$ cat config.mk
export PLATFORM = ihp-sg13g2
export DESIGN_NAME = instr_fetch_sequencer
export DESIGN_NICKNAME = d
export VERILOG_FILES = /design/src/rtl/instr_fetch_sequencer.sv
export SDC_FILE = /design/constraint.sdc
export NUM_CORES = 1
export LEC_CHECK = 0
export CAP_MARGIN = 20
export CORE_UTILIZATION = 55
export DETAILED_ROUTE_END_ITERATION = 12
export DONT_BUFFER_PORTS = 1
export GPL_TIMING_DRIVEN = 1
export PLACE_DENSITY = 0.73
export SETUP_SLACK_MARGIN = 0.15
export SKIP_CTS_REPAIR_TIMING = 1
export SLEW_MARGIN = 20
export SYNTH_ARGS = -nofsm -noshare
export SYNTH_HDL_FRONTEND = slang
export SYNTH_SLANG_ARGS = --single-unit
$ cat constraint.sdc
create_clock -name Clock -period 5.4 [get_ports Clock]
set_clock_uncertainty 0.15 [all_clocks]
set_input_delay 1.08 -clock Clock [delete_from_list [all_inputs] [get_ports Clock]]
set_output_delay 1.08 -clock Clock [all_outputs]
set_load 0.05 [all_outputs]
$ cat src/rtl/instr_fetch_sequencer.sv
// Byte-serial instruction fetch: reads three bytes from a synchronous-read memory, presents a 24-bit instruction.
// Optional FETCH_PERFCNT_EN adds saturating FetchCount / StallCount outputs.
module instr_fetch_sequencer #(
  parameter int                ADDR_W    = 24,
  parameter int                MEM_DEPTH = 128,
  parameter logic [ADDR_W-1:0] RESET_PC  = '0
) (
  input  logic              Clock,
  input  logic              Reset,
  input  logic              Redirect,
  input  logic [ADDR_W-1:0] RedirectPC,
  output logic [ADDR_W-1:0] MemAddr,
  output logic              MemRdEn,
  input  logic [7:0]        MemRdData,
  output logic [23:0]       Instruction,
  output logic [ADDR_W-1:0] InstrPC,
  output logic              InstrValid,
  input  logic              InstrReady,
  output logic              FetchFault
`ifdef FETCH_PERFCNT_EN
  ,
  output logic [15:0]       FetchCount,
  output logic [15:0]       StallCount
`endif
);

  typedef enum logic [2:0] {
    S_IDLE,
    S_ISSUE,
    S_CAP0,
    S_CAP1,
    S_CAP2,
    S_VALID,
    S_FAULT
  } state_t;

  state_t            state;
  state_t            state_nxt;
  logic [ADDR_W-1:0] pc;
  logic [ADDR_W-1:0] pc_inc1;
  logic [ADDR_W-1:0] pc_inc2;
  logic [ADDR_W-1:0] pc_inc3;
  logic [ADDR_W:0]   pc_end;
  logic              out_of_range;
  logic              accept;

  assign pc_inc1 = pc + ADDR_W'(1);
  assign pc_inc2 = pc + ADDR_W'(2);
  assign pc_inc3 = pc + ADDR_W'(3);

  // One extra bit so a PC near the top of the address space faults rather than wrapping into range.
  assign pc_end       = {1'b0, pc} + (ADDR_W+1)'(2);
  assign out_of_range = (pc_end >= (ADDR_W+1)'(MEM_DEPTH));
  assign accept       = (state == S_VALID) && InstrReady;

  always_ff @(posedge Clock or posedge Reset) begin
    if (Reset) begin
      state <= S_IDLE;
    end else begin
      state <= state_nxt;
    end
  end

  // Memory strobes are decoded from the current state; data lands in the following state.
  always_comb begin
    state_nxt = state;
    MemRdEn   = 1'b0;
    MemAddr   = '0;
    case (state)
      S_IDLE: begin
        state_nxt = S_ISSUE;
      end
      S_ISSUE: begin
        if (out_of_range) begin
          state_nxt = S_FAULT;
        end else begin
          MemRdEn   = 1'b1;
          MemAddr   = pc;
          state_nxt = S_CAP0;
        end
      end
      S_CAP0: begin
        MemRdEn   = 1'b1;
        MemAddr   = pc_inc1;
        state_nxt = S_CAP1;
      end
      S_CAP1: begin
        MemRdEn   = 1'b1;
        MemAddr   = pc_inc2;
        state_nxt = S_CAP2;
      end
      S_CAP2: begin
        state_nxt = S_VALID;
      end
      S_VALID: begin
        if (InstrReady) begin
          state_nxt = S_ISSUE;
        end
      end
      S_FAULT: begin
        state_nxt = S_FAULT;
      end
      default: begin
        state_nxt = S_IDLE;
      end
    endcase
    if (Redirect) begin
      state_nxt = S_ISSUE;
    end
  end

  // Redirect overrides everything; bytes already captured are simply left behind and overwritten.
  always_ff @(posedge Clock or posedge Reset) begin
    if (Reset) begin
      pc          <= RESET_PC;
      Instruction <= '0;
      InstrPC     <= '0;
      InstrValid  <= 1'b0;
      FetchFault  <= 1'b0;
    end else if (Redirect) begin
      pc         <= RedirectPC;
      InstrValid <= 1'b0;
      FetchFault <= 1'b0;
    end else begin
      case (state)
        S_ISSUE: begin
          if (out_of_range) begin
            FetchFault  <= 1'b1;
            Instruction <= '0;
          end
        end
        S_CAP0: Instruction[23:16] <= MemRdData;
        S_CAP1: Instruction[15:8]  <= MemRdData;
        S_CAP2: begin
          Instruction[7:0] <= MemRdData;
          InstrPC          <= pc;
          InstrValid       <= 1'b1;
        end
        S_VALID: begin
          if (InstrReady) begin
            pc         <= pc_inc3;
            InstrValid <= 1'b0;
          end
        end
        default: ;
      endcase
    end
  end

`ifdef FETCH_PERFCNT_EN
  function automatic logic [15:0] sat_inc(input logic [15:0] v);
    return (v == 16'hFFFF) ? v : v + 16'd1;
  endfunction

  // Counters ignore Redirect: a redirected handshake still counts as an accepted fetch.
  always_ff @(posedge Clock or posedge Reset) begin
    if (Reset) begin
      FetchCount <= '0;
      StallCount <= '0;
    end else begin
      if (accept) begin
        FetchCount <= sat_inc(FetchCount);
      end
      if ((state == S_VALID) && !InstrReady) begin
        StallCount <= sat_inc(StallCount);
      end
    end
  end
`endif

endmodule

==> results of run 1 <==
==> cells by family (layout without fill, tap and decap cells) <==
kind of cell / after synthesis / count (layout)
simple gates: 203 / 203
compound gates: 114 / 114
flops: 77 / 77
buf+inv: 73 / 80
xor+xnor: 42 / 42
mux: 15 / 15
==> routing by layer <==
metal	GRT usage	vias to the layer above
Metal2	0.2358	1688
Metal1	-	1839
Metal4	0.002622	0
Metal5	0	-
Metal3	0.1424	125
==> worst max-delay path: cells and delay by family, from the launching register on <==
family / cells / cell delay, ps
AO/OA/AOI/OAI: 2 / 870
flip-flops: 1 / 240
AND/OR/NAND/NOR: 4 / 1220
==> sequential cells by signal, indices dropped and copies added (netlist names) <==
signal / cells
state: 3
InstrPC: 24
pc: 24
InstrValid: 1
FetchFault: 1
Instruction: 24
==> area by class of cell <==
| class | count | area (sq um) | area share |
|---|---|---|---|
| Clock inverter | 3 | 16.33 | 0.001962 |
| Sequential cell | 77 | 3772 | 0.4531 |
| Timing Repair Buffer | 40 | 290.3 | 0.03487 |
| Multi-Input combinational cell | 374 | 3745 | 0.4499 |
| Clock buffer | 17 | 391.9 | 0.04708 |
| Inverter | 20 | 108.9 | 0.01308 |
==> cell usage after synthesis (all sizes together) <==
| library cell | count |
|---|---|
| a21o | 3 |
| a21oi | 26 |
| a221oi | 2 |
| a22oi | 15 |
| and2 | 9 |
| and3 | 6 |
| and4 | 5 |
| buf | 53 |
| dfrbpq | 77 |
| inv | 20 |
| mux2 | 15 |
| nand2 | 69 |
| nand2b | 19 |
| nand3 | 15 |
| nand3b | 1 |
| nand4 | 14 |
| nor2 | 39 |
| nor2b | 2 |
| nor3 | 9 |
| nor4 | 5 |
| o21ai | 68 |
| or2 | 5 |
| or3 | 1 |
| or4 | 4 |
| xnor2 | 29 |
| xor2 | 13 |
==> layout by cell type, fill, tap and decap left out, types with 2 or more instances in the layout <==
| cell type | n |
|---|---|
| a21o_1 | 3 |
| a21oi_1 | 26 |
| a221oi_1 | 2 |
| a22oi_1 | 15 |
| and2_1 | 9 |
| and3_1 | 6 |
| and4_1 | 5 |
| buf_1 | 40 |
| buf_8 | 16 |
| dfrbpq_1 | 77 |
| inv_1 | 23 |
| mux2_1 | 15 |
| nand2_1 | 69 |
| nand2b_1 | 19 |
| nand3_1 | 15 |
| nand4_1 | 14 |
| nor2_1 | 39 |
| nor2b_1 | 2 |
| nor3_1 | 9 |
| nor4_1 | 3 |
| nor4_2 | 2 |
| o21ai_1 | 68 |
| or2_1 | 5 |
| or4_1 | 4 |
| xnor2_1 | 29 |
| xor2_1 | 13 |
==> final timing paths <==
kind                       slack (ps)  depth (start not counted)         endpoint      from
max                              1490                          6       MemAddr[2]     pc[3]
min                               210                          2         state[1]  state[1]
max reg2reg                      2980                          9  Instruction[15]     pc[3]
min reg2reg                       210                          2         state[1]  state[1]
max in group asynchronous        3310                          5           pc[13]     Reset
min in group asynchronous         780                          1            pc[0]     Reset
==> metrics by stage <==
step                      total power [mW]    util  worst slack (ps)  std cells
final                                1.789  0.5896              1487        531
after detailed placement             1.422  0.5607              1882        511
after CTS                            1.803  0.5896              1512        531
after global routing                 1.859  0.5896              1281        531
after floorplan                      1.363       -              2463        524
after global placement               1.412  0.5607              1928        511
==> power by group through the flow <==
stage          logic (mW)  registers, mW  clock network, mW
2_1_floorplan       0.181           1.18                  0
3_3_place_gp        0.189           1.22                  0
3_5_place_dp        0.195           1.23                  0
4_1_cts             0.197           1.22              0.387
5_1_grt             0.219           1.23              0.411
6_report            0.198           1.21              0.379
==> impl_table.tex, run 1 <==
\begin{tabular}{lr}
\hline
Metric & Value \\
\hline
\multicolumn{2}{l}{\textbf{Outcome}} \\
Status & complete, but fails checks \\
Violated checks & max-fanout violations \\
\multicolumn{2}{l}{\textbf{Detailed routing}} \\
Metal2 Routed Length & 8608 microns \\
Detailed-route DRC error count & 0 \\
DR pass1 iterations & 4 \\
Routed via count & between 3,000 and 4,000 \\
Final WL & 16,440 microns \\
Number of violations reported at the end of detailed-routing iteration 0 & 205 \\
WL/cell & 30.95 microns \\
Uppermost routed layer & Metal4 \\
Via density & between 6 and 7 \\
Number of nets with antenna violations after detailed routing & 0 \\
Metal3 wirelength from detailed routing & 7133 microns \\
Metal4 routed wirelength & 695 microns \\
\multicolumn{2}{l}{\textbf{Cells and area}} \\
Design area & 8324 sq um \\
Area added between synthesis and finish & 3.171\% \\
Number of inserted diodes & 0 \\
Filler instances & 765 \\
Ratio of cells with drive above 1 in the final layout & 0.03578 \\
Post-layout net count & 566 \\
\multicolumn{2}{l}{\textbf{Timing}} \\
Pins over their fanout limit & 1 \\
Worst hold margin & 213.7 ps \\
Highest attainable clock frequency & approximately 0.26 GHz \\
Max-slew headroom at the worst pin & 0.5934 \\
Final cycle utilization of the critical path & 0.7246 \\
Sum of negative setup slack & 0 ps \\
Setup repair after global routing missed its margin & false \\
Final setup violation count & 0 \\
Worst Tran Pin Value & approximately 1000 ps \\
Final-report max-slew violation count & 0 \\
Final hold violation count & 0 \\
Shortest period the worst path allows & 3913 ps \\
\multicolumn{2}{l}{\textbf{Pwr}} \\
Switching power total & 0.5333 mW \\
Highest ir drop seen on vdd & 2713 uV \\
Flop pwr share & 0.678 \\
Net switching share of the total power & 0.2982 \\
Clock Power Share & 0.212 \\
Combinational share of power & 0.110 \\
Reported leakage power & between 300 and 400 nW \\
Areal power density over the cells & between 200 and 250 nW/um\^{}2 \\
Internal power summed over all cells & about 1.3 mW \\
\multicolumn{2}{l}{\textbf{Critical path}} \\
CP Data Arrival Time & 2680 ps \\
CP Cell Sequence & nand4\_1 > nor4\_2 > nand4\_1 > a221oi\_1 > nand4\_1 > o21ai\_1 \\
CP max FO & 8 \\
Largest stage delay, worst path & 640 ps \\
Type of the worst setup path & reg -> out \\
Most prevalent standard cell on the critical path & nand4\_1 \\
CP Data Required Time & roughly 4200 ps \\
Slowest cell on the critical path & o21ai\_1 \\
Startpoint kind of the worst setup timing path & register \\
Type of element capturing the critical path & output port \\
\multicolumn{2}{l}{\textbf{Synth}} \\
Count of cell types in the netlist & 30 \\
Sequential fraction of the synthesis area & 0.4675 \\
Cell taking the most area after synthesis & dfrbpq\_1 \\
Net count of the mapped netlist & 560 \\
Fraction of synthesized cell area taken by the top area cell type & 0.4675 \\
Synthesized-area fraction occupied by and/or/nand/nor cells & 0.2206 \\
Complex-gate fraction of the synthesized area & 0.1342 \\
Synth Register Bits & 77 \\
XOR/XNOR share of the synthesized area & 0.07556 \\
Syn avg cell area & around 15 sq um \\
Largest cells by area after synthesis & dfrbpq\_1, o21ai\_1, nand2\_1, xnor2\_1, buf\_1 \\
Number of warnings reported in the yosys synthesis log & 1 \\
Share of synthesized area spent on multiplexers & 0.03373 \\
Summed instance area of the synthesized netlist & 8069 sq um \\
Number of standard cells after synthesis & between 500 and 600 \\
Main combinational cell family by area after synthesis & simple AND/OR/NAND/NOR gates \\
\multicolumn{2}{l}{\textbf{CTS}} \\
Buffer cell driving the clock tree root & buf\_4 \\
Max Root-Sink Buffers & 2 \\
Maximum level of the CTS H-tree & 4 \\
TritonCTS clock tree & built \\
Later-pin clock latency in the skew report & 340 ps \\
Clock net sink count & between 70 and 80 \\
Register clock-pin slew on the reported worst setup and hold paths & 30 ps \\
CTS buffer count & 17 \\
\multicolumn{2}{l}{\textbf{Die}} \\
Number of I/O pins & about 110 \\
Chip Height & around 160 microns \\
Number of cell rows & 31 \\
Placeable core region & around 14,000 sq um \\
Overall die width & approximately 160 microns \\
Tapcells inserted & 0 \\
Starting utilization of the core area & 0.5715 \\
Area of the die & 24,370 sq um \\
\multicolumn{2}{l}{\textbf{Min path}} \\
Hold crit path type & reg -> reg \\
\multicolumn{2}{l}{\textbf{Flow run}} \\
Reported max-cap violation count & 0 \\
\multicolumn{2}{l}{\textbf{GRT}} \\
First-pass GRT wire length & 25,350 microns \\
Via count of the first global-routing pass & 3,647 \\
Largest net degree at the start of global routing & 55 \\
Combined global-route utilization of all metal layers & 0.09253 \\
Number of antenna violations at the first check in global routing & 0 \\
Total congestion overflow after global routing & 0 \\
\multicolumn{2}{l}{\textbf{Place}} \\
DP Area & 7916 sq um \\
Placer congestion estimate & 0.5313 \\
Count of buffers from port buffering & 0 \\
Total half-perimeter wirelength after legalization and detailed placement & 12,960 microns \\
\hline
\end{tabular}
(Power assumes the default switching activity.)
==> run 2: changes to the inputs <==
--- a/config.mk
+++ b/config.mk
@@ -10,7 +10,7 @@
 export DETAILED_ROUTE_END_ITERATION = 12
 export DONT_BUFFER_PORTS = 1
 export GPL_TIMING_DRIVEN = 1
-export PLACE_DENSITY = 0.73
+export PLACE_DENSITY = 0.76
 export SETUP_SLACK_MARGIN = 0.15
 export SKIP_CTS_REPAIR_TIMING = 1
 export SLEW_MARGIN = 20
==> constraint.sdc (replaced) <==
create_clock -name Clock -period 3.2 [get_ports Clock]
set_clock_uncertainty 0.15 [all_clocks]
set_input_delay 0.64 -clock Clock [delete_from_list [all_inputs] [get_ports Clock]]
set_output_delay 0.64 -clock Clock [all_outputs]
set_load 0.05 [all_outputs]
==> run 2 against run 1 <==
The flow still finishes with violations (max-fanout violations). Largest cell class unchanged. Register-to-register slack worse by 2000 ps. Flip-flop and latch count unchanged. Clock power up 67%. Sequential share of layout area down 0.78 points. Power up 69%. Die area unchanged. First-iteration DRC count up 41%.
==> impl_table.tex, run 2 (synthesis results as in run 1) <==
\begin{tabular}{lr}
\hline
Metric & Value \\
\hline
\multicolumn{2}{l}{\textbf{Outcome}} \\
Status & complete, but fails checks \\
Violated checks & max-fanout violations \\
\multicolumn{2}{l}{\textbf{CTS}} \\
CTS buffer count & 17 (unchanged) \\
Buffer cell driving the clock tree root & buf\_4 \\
Max Root-Sink Buffers & 2 (unchanged) \\
TritonCTS clock tree & built \\
Clock net sink count & 77 (unchanged) \\
Later-pin clock latency in the skew report & 330 ps (about the same) \\
Register clock-pin slew on the reported worst setup and hold paths & 30 ps (about the same) \\
Maximum level of the CTS H-tree & 4 (unchanged) \\
\multicolumn{2}{l}{\textbf{GRT}} \\
Combined global-route utilization of all metal layers & 0.09496 (+0.002423) \\
Via count of the first global-routing pass & 3,707 (+1.6\%) \\
Total congestion overflow after global routing & 0 (unchanged) \\
First-pass GRT wire length & 26,000 microns (+2.6\%) \\
Number of antenna violations at the first check in global routing & 0 (unchanged) \\
Largest net degree at the start of global routing & 55 (unchanged) \\
\multicolumn{2}{l}{\textbf{Cells and area}} \\
Area added between synthesis and finish & 4.970\% \\
Core utilization of the finished layout & 0.5999 (+0.01028) \\
Area of the multi-input gates & 3763 sq um (+0.48\%) \\
Most common cell after layout, fill and taps aside & dfrbpq\_1 \\
Post-layout net count & 583 (+3.0\%) \\
Ratio of cells with drive above 1 in the final layout & 0.04197 (+0.006189) \\
Number of non-filler instances in the completed layout & 548 (+3.2\%) \\
Number of inserted diodes & 0 (unchanged) \\
Filler instances & 740 (-3.3\%) \\
Commonest non-fill, non-tap cells in the layout & dfrbpq\_1, nand2\_1, o21ai\_1, buf\_1, nor2\_1 \\
Biggest regs & InstrPC (24), Instruction (24), pc (24) \\
Footprint of the flip-flops and latches & 3772 sq um (unchanged) \\
\multicolumn{2}{l}{\textbf{Detailed routing}} \\
Metal2 Routed Length & 8528 microns (-0.93\%) \\
Metal4 routed wirelength & 757 microns (+8.9\%) \\
Routed via count & 3,798 (+4.0\%) \\
Number of nets with antenna violations after detailed routing & 0 (unchanged) \\
Metal3 wirelength from detailed routing & 7403 microns (+3.8\%) \\
WL/cell & 30.46 microns (-1.6\%) \\
DR pass1 iterations & 4 (unchanged) \\
Number of violations reported at the end of detailed-routing iteration 0 & 289 (+41\%) \\
Via density & 6.931 (+0.77\%) \\
Detailed-route DRC error count & 0 (unchanged) \\
Final WL & 16,690 microns (+1.5\%) \\
\multicolumn{2}{l}{\textbf{Critical path}} \\
Type of element capturing the critical path & output port \\
First element of the critical path & pc[13] \\
Slowest cell on the critical path & dfrbpq\_1 \\
Type of the worst setup path & reg -> out \\
CP Data Required Time & 2410 ps (-1760 ps) \\
R2r startpoint & pc[4] \\
CP Data Arrival Time & 2080 ps (-600 ps) \\
Most prevalent standard cell on the critical path & buf\_1 \\
CP Cell Sequence & and3\_1 > nand2\_1 > or4\_1 > a21oi\_1 > nand4\_1 > buf\_1 > o21ai\_1 > buf\_1 \\
Reg2reg path depth & 8 (-1) \\
CP max FO & 8 (unchanged) \\
Largest stage delay, worst path & 280 ps (-360 ps) \\
Startpoint kind of the worst setup timing path & register \\
\multicolumn{2}{l}{\textbf{Die}} \\
Number of I/O pins & 111 (unchanged) \\
Placeable core region & 14,120 sq um (unchanged) \\
Chip Height & 156.1 microns (unchanged) \\
Number of cell rows & 31 (unchanged) \\
Tapcells inserted & 0 (unchanged) \\
Area of the die & 24,370 sq um (unchanged) \\
Overall die width & 156.1 microns (unchanged) \\
Starting utilization of the core area & 0.5715 (unchanged) \\
\multicolumn{2}{l}{\textbf{Pwr}} \\
Highest ir drop seen on vdd & 4606 uV (+70\%) \\
Areal power density over the cells & 356.5 nW/um\^{}2 (+66\%) \\
Final Total Pwr & 3.019 mW (+69\%) \\
Reported leakage power & 395.8 nW (-0.84\%) \\
\multicolumn{2}{l}{\textbf{Timing}} \\
Highest attainable clock frequency & roughly 0.35 GHz \\
Final hold violation count & 0 (unchanged) \\
Final-report max-slew violation count & 0 (unchanged) \\
Shortest period the worst path allows & 2868 ps \\
Sum of negative setup slack & 0 ps (unchanged) \\
Setup repair after global routing missed its margin & false \\
Pins over their fanout limit & 1 (unchanged) \\
Final cycle utilization of the critical path & 0.8963 \\
Max-slew headroom at the worst pin & 0.7823 (+0.1889) \\
Worst Tran Pin Value & 546.0 ps (-473.6 ps) \\
Final setup violation count & 0 (unchanged) \\
\multicolumn{2}{l}{\textbf{Place}} \\
Placer congestion estimate & 0.4998 (-5.9\%) \\
Cells after DPL & 522 (+2.2\%) \\
Total half-perimeter wirelength after legalization and detailed placement & 12,980 microns (+0.18\%) \\
Count of buffers from port buffering & 0 (unchanged) \\
\multicolumn{2}{l}{\textbf{Min path}} \\
Worst Min Path Start & state[2] \\
Hold depth & 1 (-1) \\
Hold crit path type & reg -> reg \\
\multicolumn{2}{l}{\textbf{Flow run}} \\
Reported max-cap violation count & 0 (unchanged) \\
\hline
\end{tabular}
[run 2: cell types whose count changed in the layout (fill, tap and decap cells not counted)]
cell | before | now
buf_1 | 40 | 55
buf_2 | 0 | 2
nor3_1 | 9 | 8
nor3_2 | 0 | 1
nor4_1 | 3 | 2
nor4_2 | 2 | 3
[run 2: cell type report]
class / instances / share of cell area
sequential: 77 / 0.4454
multi-input combinational: 374 / 0.4443
timing repair buffer: 57 / 0.04927
clock buffer: 17 / 0.04627
inverter: 20 / 0.01285
clock inverter: 3 / 0.001928
[run 2: per-layer routing]
layer | part of all wire | up-vias | track usage
Metal1 | - | 1888 | -
Metal2 | 0.51 | 1766 | 0.2414
Metal3 | 0.44 | 144 | 0.1472
Metal4 | 0.045 | 0 | 0.001873
Metal5 | 0 | - | 0
[run 2: final timing paths]
path / to / slack [ps]
max: MemAddr[4] / 330
min: state[2] / 180
max in group asynchronous: Instruction[8] / 1770
max reg2reg: Instruction[15] / 950
min in group asynchronous: Instruction[4] / 430
min reg2reg: state[2] / 180
[run 2: critical path, delay by kind of cell (launching register included)]
family / cells / cell delay, ps
AOI/OAI and AO/OA: 2 / 200
DFF: 1 / 280
and+or+nand+nor: 4 / 840
buffers and inverters: 2 / 420
[run 2: where the power goes]
part	switching (mW)	internal (mW)	total (mW)
Clock	0.254	0.379	0.634
Sequential	0.439	1.60	2.04
Combinational	0.204	0.139	0.343
Total	0.897	2.12	3.02
[run 2: stage by stage]
stage	cell area (sq um)	setup slack (ps)	hold WS (ps)
after floorplan	8069	702.9	179.9
after global placement	7996	622.6	165.8
after detailed placement	7996	516.9	170.5
after CTS	8404	148.9	179.6
after global routing	8470	143.4	208.4
final	8470	331.7	181.7
==> run 3: changes to the inputs <==
--- a/config.mk
+++ b/config.mk
@@ -6,6 +6,7 @@
 export NUM_CORES = 1
 export LEC_CHECK = 0
 export CAP_MARGIN = 20
+export CORE_ASPECT_RATIO = 1.25
 export CORE_UTILIZATION = 55
 export DETAILED_ROUTE_END_ITERATION = 12
 export DONT_BUFFER_PORTS = 1
==> constraint.sdc (replaced) <==
create_clock -name Clock -period 3.2 [get_ports Clock]
set_clock_uncertainty 0.15 [all_clocks]
set_input_delay 0.64 -clock Clock [delete_from_list [all_inputs] [get_ports Clock]]
set_output_delay 0.64 -clock Clock [all_outputs]
set_load 0.1 [all_outputs]
==> run 3 against run 2 <==
The run still ends with max-fanout violations unresolved. Register-to-register slack got worse by 40 ps. Worst setup slack got worse by 13 ps. Maximum frequency decreased by 0.46%. Final cell count increased by 3.3%. Clock power decreased by 1%. Combinational power increased by 18%. Via count increased by 1.6%. Largest cell class unchanged.
==> impl_table.tex, run 3 (synthesis results as in run 1) <==
\begin{tabular}{lr}
\hline
Metric & Value \\
\hline
\multicolumn{2}{l}{\textbf{CTS}} \\
Register clock-pin slew on the reported worst setup and hold paths & 30 ps (about the same) \\
Max Root-Sink Buffers & 2 (unchanged) \\
Later-pin clock latency in the skew report & 330 ps (about the same) \\
Buffer cell driving the clock tree root & buf\_4 \\
CTS buffer count & 17 (unchanged) \\
TritonCTS clock tree & built \\
Maximum level of the CTS H-tree & 4 (unchanged) \\
Clock net sink count & 77 (unchanged) \\
\multicolumn{2}{l}{\textbf{Cells and area}} \\
Core utilization of the finished layout & 0.6055 (+0.005537) \\
Design area & 8651 sq um (+2.1\%) \\
Area of the multi-input gates & 3756 sq um (-0.19\%) \\
Filler instances & 760 (+2.7\%) \\
Number of inserted diodes & 0 (unchanged) \\
Area added between synthesis and finish & 7.218\% \\
Ratio of cells with drive above 1 in the final layout & 0.05477 (+0.01280) \\
Post-layout net count & 601 (+3.1\%) \\
Commonest non-fill, non-tap cells in the layout & dfrbpq\_1, nand2\_1, o21ai\_1, buf\_1, nor2\_1 \\
Biggest regs & InstrPC (24), Instruction (24), pc (24) \\
Most common cell after layout, fill and taps aside & dfrbpq\_1 \\
Footprint of the flip-flops and latches & 3772 sq um (unchanged) \\
Number of non-filler instances in the completed layout & 566 (+3.3\%) \\
\multicolumn{2}{l}{\textbf{Timing}} \\
Final setup violation count & 0 (unchanged) \\
Worst Tran Pin Value & 505.0 ps (-40.93 ps) \\
Final hold violation count & 0 (unchanged) \\
Worst hold margin & 208.4 ps (+26.70 ps) \\
Sum of negative setup slack & 0 ps (unchanged) \\
Setup repair after global routing missed its margin & false \\
Final-report max-slew violation count & 0 (unchanged) \\
Highest attainable clock frequency & 0.3470 GHz (-0.46\%) \\
Shortest period the worst path allows & 2882 ps (+13.26 ps) \\
Final cycle utilization of the critical path & 0.9005 (+0.004143) \\
Max-slew headroom at the worst pin & 0.7986 (+0.01632) \\
Final worst slack & 318.5 ps (-13.26 ps) \\
Pins over their fanout limit & 1 (unchanged) \\
\multicolumn{2}{l}{\textbf{Critical path}} \\
CP max FO & 8 (unchanged) \\
Reg-to-reg critical path endpoint & Instruction[10] \\
CP Data Required Time & 2410 ps (about the same) \\
Reg2reg path depth & 8 (unchanged) \\
Largest stage delay, worst path & 270 ps (about the same) \\
Slowest cell on the critical path & dfrbpq\_1 \\
CP Cell Sequence & nand3\_1 > nor4\_2 > nand4\_1 > a221oi\_1 > nand4\_1 > buf\_2 > a22oi\_1 > buf\_2 \\
CP Data Arrival Time & 2090 ps (about the same) \\
Type of element capturing the critical path & output port \\
Slack of the worst reg-to-reg path & 910 ps (-40 ps) \\
Startpoint kind of the worst setup timing path & register \\
Type of the worst setup path & reg -> out \\
R2r startpoint & pc[11] \\
\multicolumn{2}{l}{\textbf{Place}} \\
Total half-perimeter wirelength after legalization and detailed placement & 13,400 microns (+3.2\%) \\
Placer congestion estimate & 0.5474 (+9.5\%) \\
DP Area & 8107 sq um (+1.4\%) \\
Pre-CTS WS & 455.7 ps (-61.25 ps) \\
Count of buffers from port buffering & 0 (unchanged) \\
Cells after DPL & 535 (+2.5\%) \\
\multicolumn{2}{l}{\textbf{GRT}} \\
Via count of the first global-routing pass & 3,698 (-0.24\%) \\
Total congestion overflow after global routing & 0 (unchanged) \\
Combined global-route utilization of all metal layers & 0.09650 (+0.001543) \\
Number of antenna violations at the first check in global routing & 0 (unchanged) \\
Largest net degree at the start of global routing & 55 (unchanged) \\
First-pass GRT wire length & 26,270 microns (+1.1\%) \\
\multicolumn{2}{l}{\textbf{Pwr}} \\
Areal power density over the cells & 395.4 nW/um\^{}2 (+11\%) \\
Final Total Pwr & 3.421 mW (+13\%) \\
Highest ir drop seen on vdd & 4528 uV (-1.7\%) \\
Reported leakage power & 393.5 nW (-0.58\%) \\
\multicolumn{2}{l}{\textbf{Die}} \\
Tapcells inserted & 0 (unchanged) \\
Placeable core region & 14,290 sq um (+1.2\%) \\
Overall die width & 143.3 microns (-8.2\%) \\
Number of I/O pins & 111 (unchanged) \\
Starting utilization of the core area & 0.5647 (-0.006822) \\
Chip Height & 170.4 microns (+9.2\%) \\
Number of cell rows & 35 (+13\%) \\
Area of the die & 24,430 sq um (+0.22\%) \\
\multicolumn{2}{l}{\textbf{Min path}} \\
Hold depth & 2 (+1) \\
Worst Hold End & state[1] \\
Hold crit path type & reg -> reg \\
Worst Min Path Start & state[1] \\
\multicolumn{2}{l}{\textbf{Detailed routing}} \\
WL/cell & 30.67 microns (+0.70\%) \\
Final WL & 17,360 microns (+4.0\%) \\
Metal3 wirelength from detailed routing & 7073 microns (-4.5\%) \\
Via density & 6.814 (-1.7\%) \\
Number of nets with antenna violations after detailed routing & 0 (unchanged) \\
Metal2 Routed Length & 9203 microns (+7.9\%) \\
DR pass1 iterations & 4 (unchanged) \\
Metal4 routed wirelength & 1082 microns (+43\%) \\
Routed via count & 3,857 (+1.6\%) \\
Number of violations reported at the end of detailed-routing iteration 0 & 272 (-5.9\%) \\
Detailed-route DRC error count & 0 (unchanged) \\
\multicolumn{2}{l}{\textbf{Outcome}} \\
Violated checks & max-fanout violations \\
Status & complete, but fails checks \\
\multicolumn{2}{l}{\textbf{Flow run}} \\
Reported max-cap violation count & 0 (unchanged) \\
\hline
\end{tabular}
## run 3: power breakdown
| part | switching [mW] | internal (mW) | total [mW] |
|---|---|---|---|
| Combinational | 0.251 | 0.152 | 0.404 |
| Sequential | 0.787 | 1.60 | 2.39 |
| Clock | 0.247 | 0.379 | 0.627 |
## run 3: area by class of cell
type,instances,share of cell area
Multi-Input combinational cell,374,0.4341
Clock inverter,3,0.001888
Clock buffer,17,0.04530
Sequential cell,77,0.4360
Timing Repair Buffer,75,0.07005
Inverter,20,0.01258
## run 3: how the worst max path moves through the flow
stage / startpoint / end / slack, ps / cells after the start
3_3_place_gp: pc[3] / MemAddr[4] / 610 / 8
5_1_grt: pc[7] / MemAddr[1] / 180 / 8
4_1_cts: pc[3] / MemAddr[3] / 90 / 8
6_report: pc[11] / MemAddr[1] / 320 / 8
2_1_floorplan: pc[15] / MemAddr[22] / 170 / 7
3_5_place_dp: pc[3] / MemAddr[3] / 460 / 8
## run 3: worst max-delay path: cells and delay by family, from the launching register on
family / cells / cell delay (ps)
AOI/OAI and AO/OA: 2 / 340
buffers and inverters: 2 / 390
DFF: 1 / 270
and+or+nand+nor: 4 / 750
## run 3: routing by layer
| metal | GRT usage | vias to the layer above | part of all wire |
|---|---|---|---|
| Metal5 | 0 | - | 0 |
| Metal4 | 0.007066 | 0 | 0.062 |
| Metal3 | 0.1391 | 159 | 0.41 |
| Metal2 | 0.2521 | 1782 | 0.53 |
| Metal1 | - | 1916 | - |
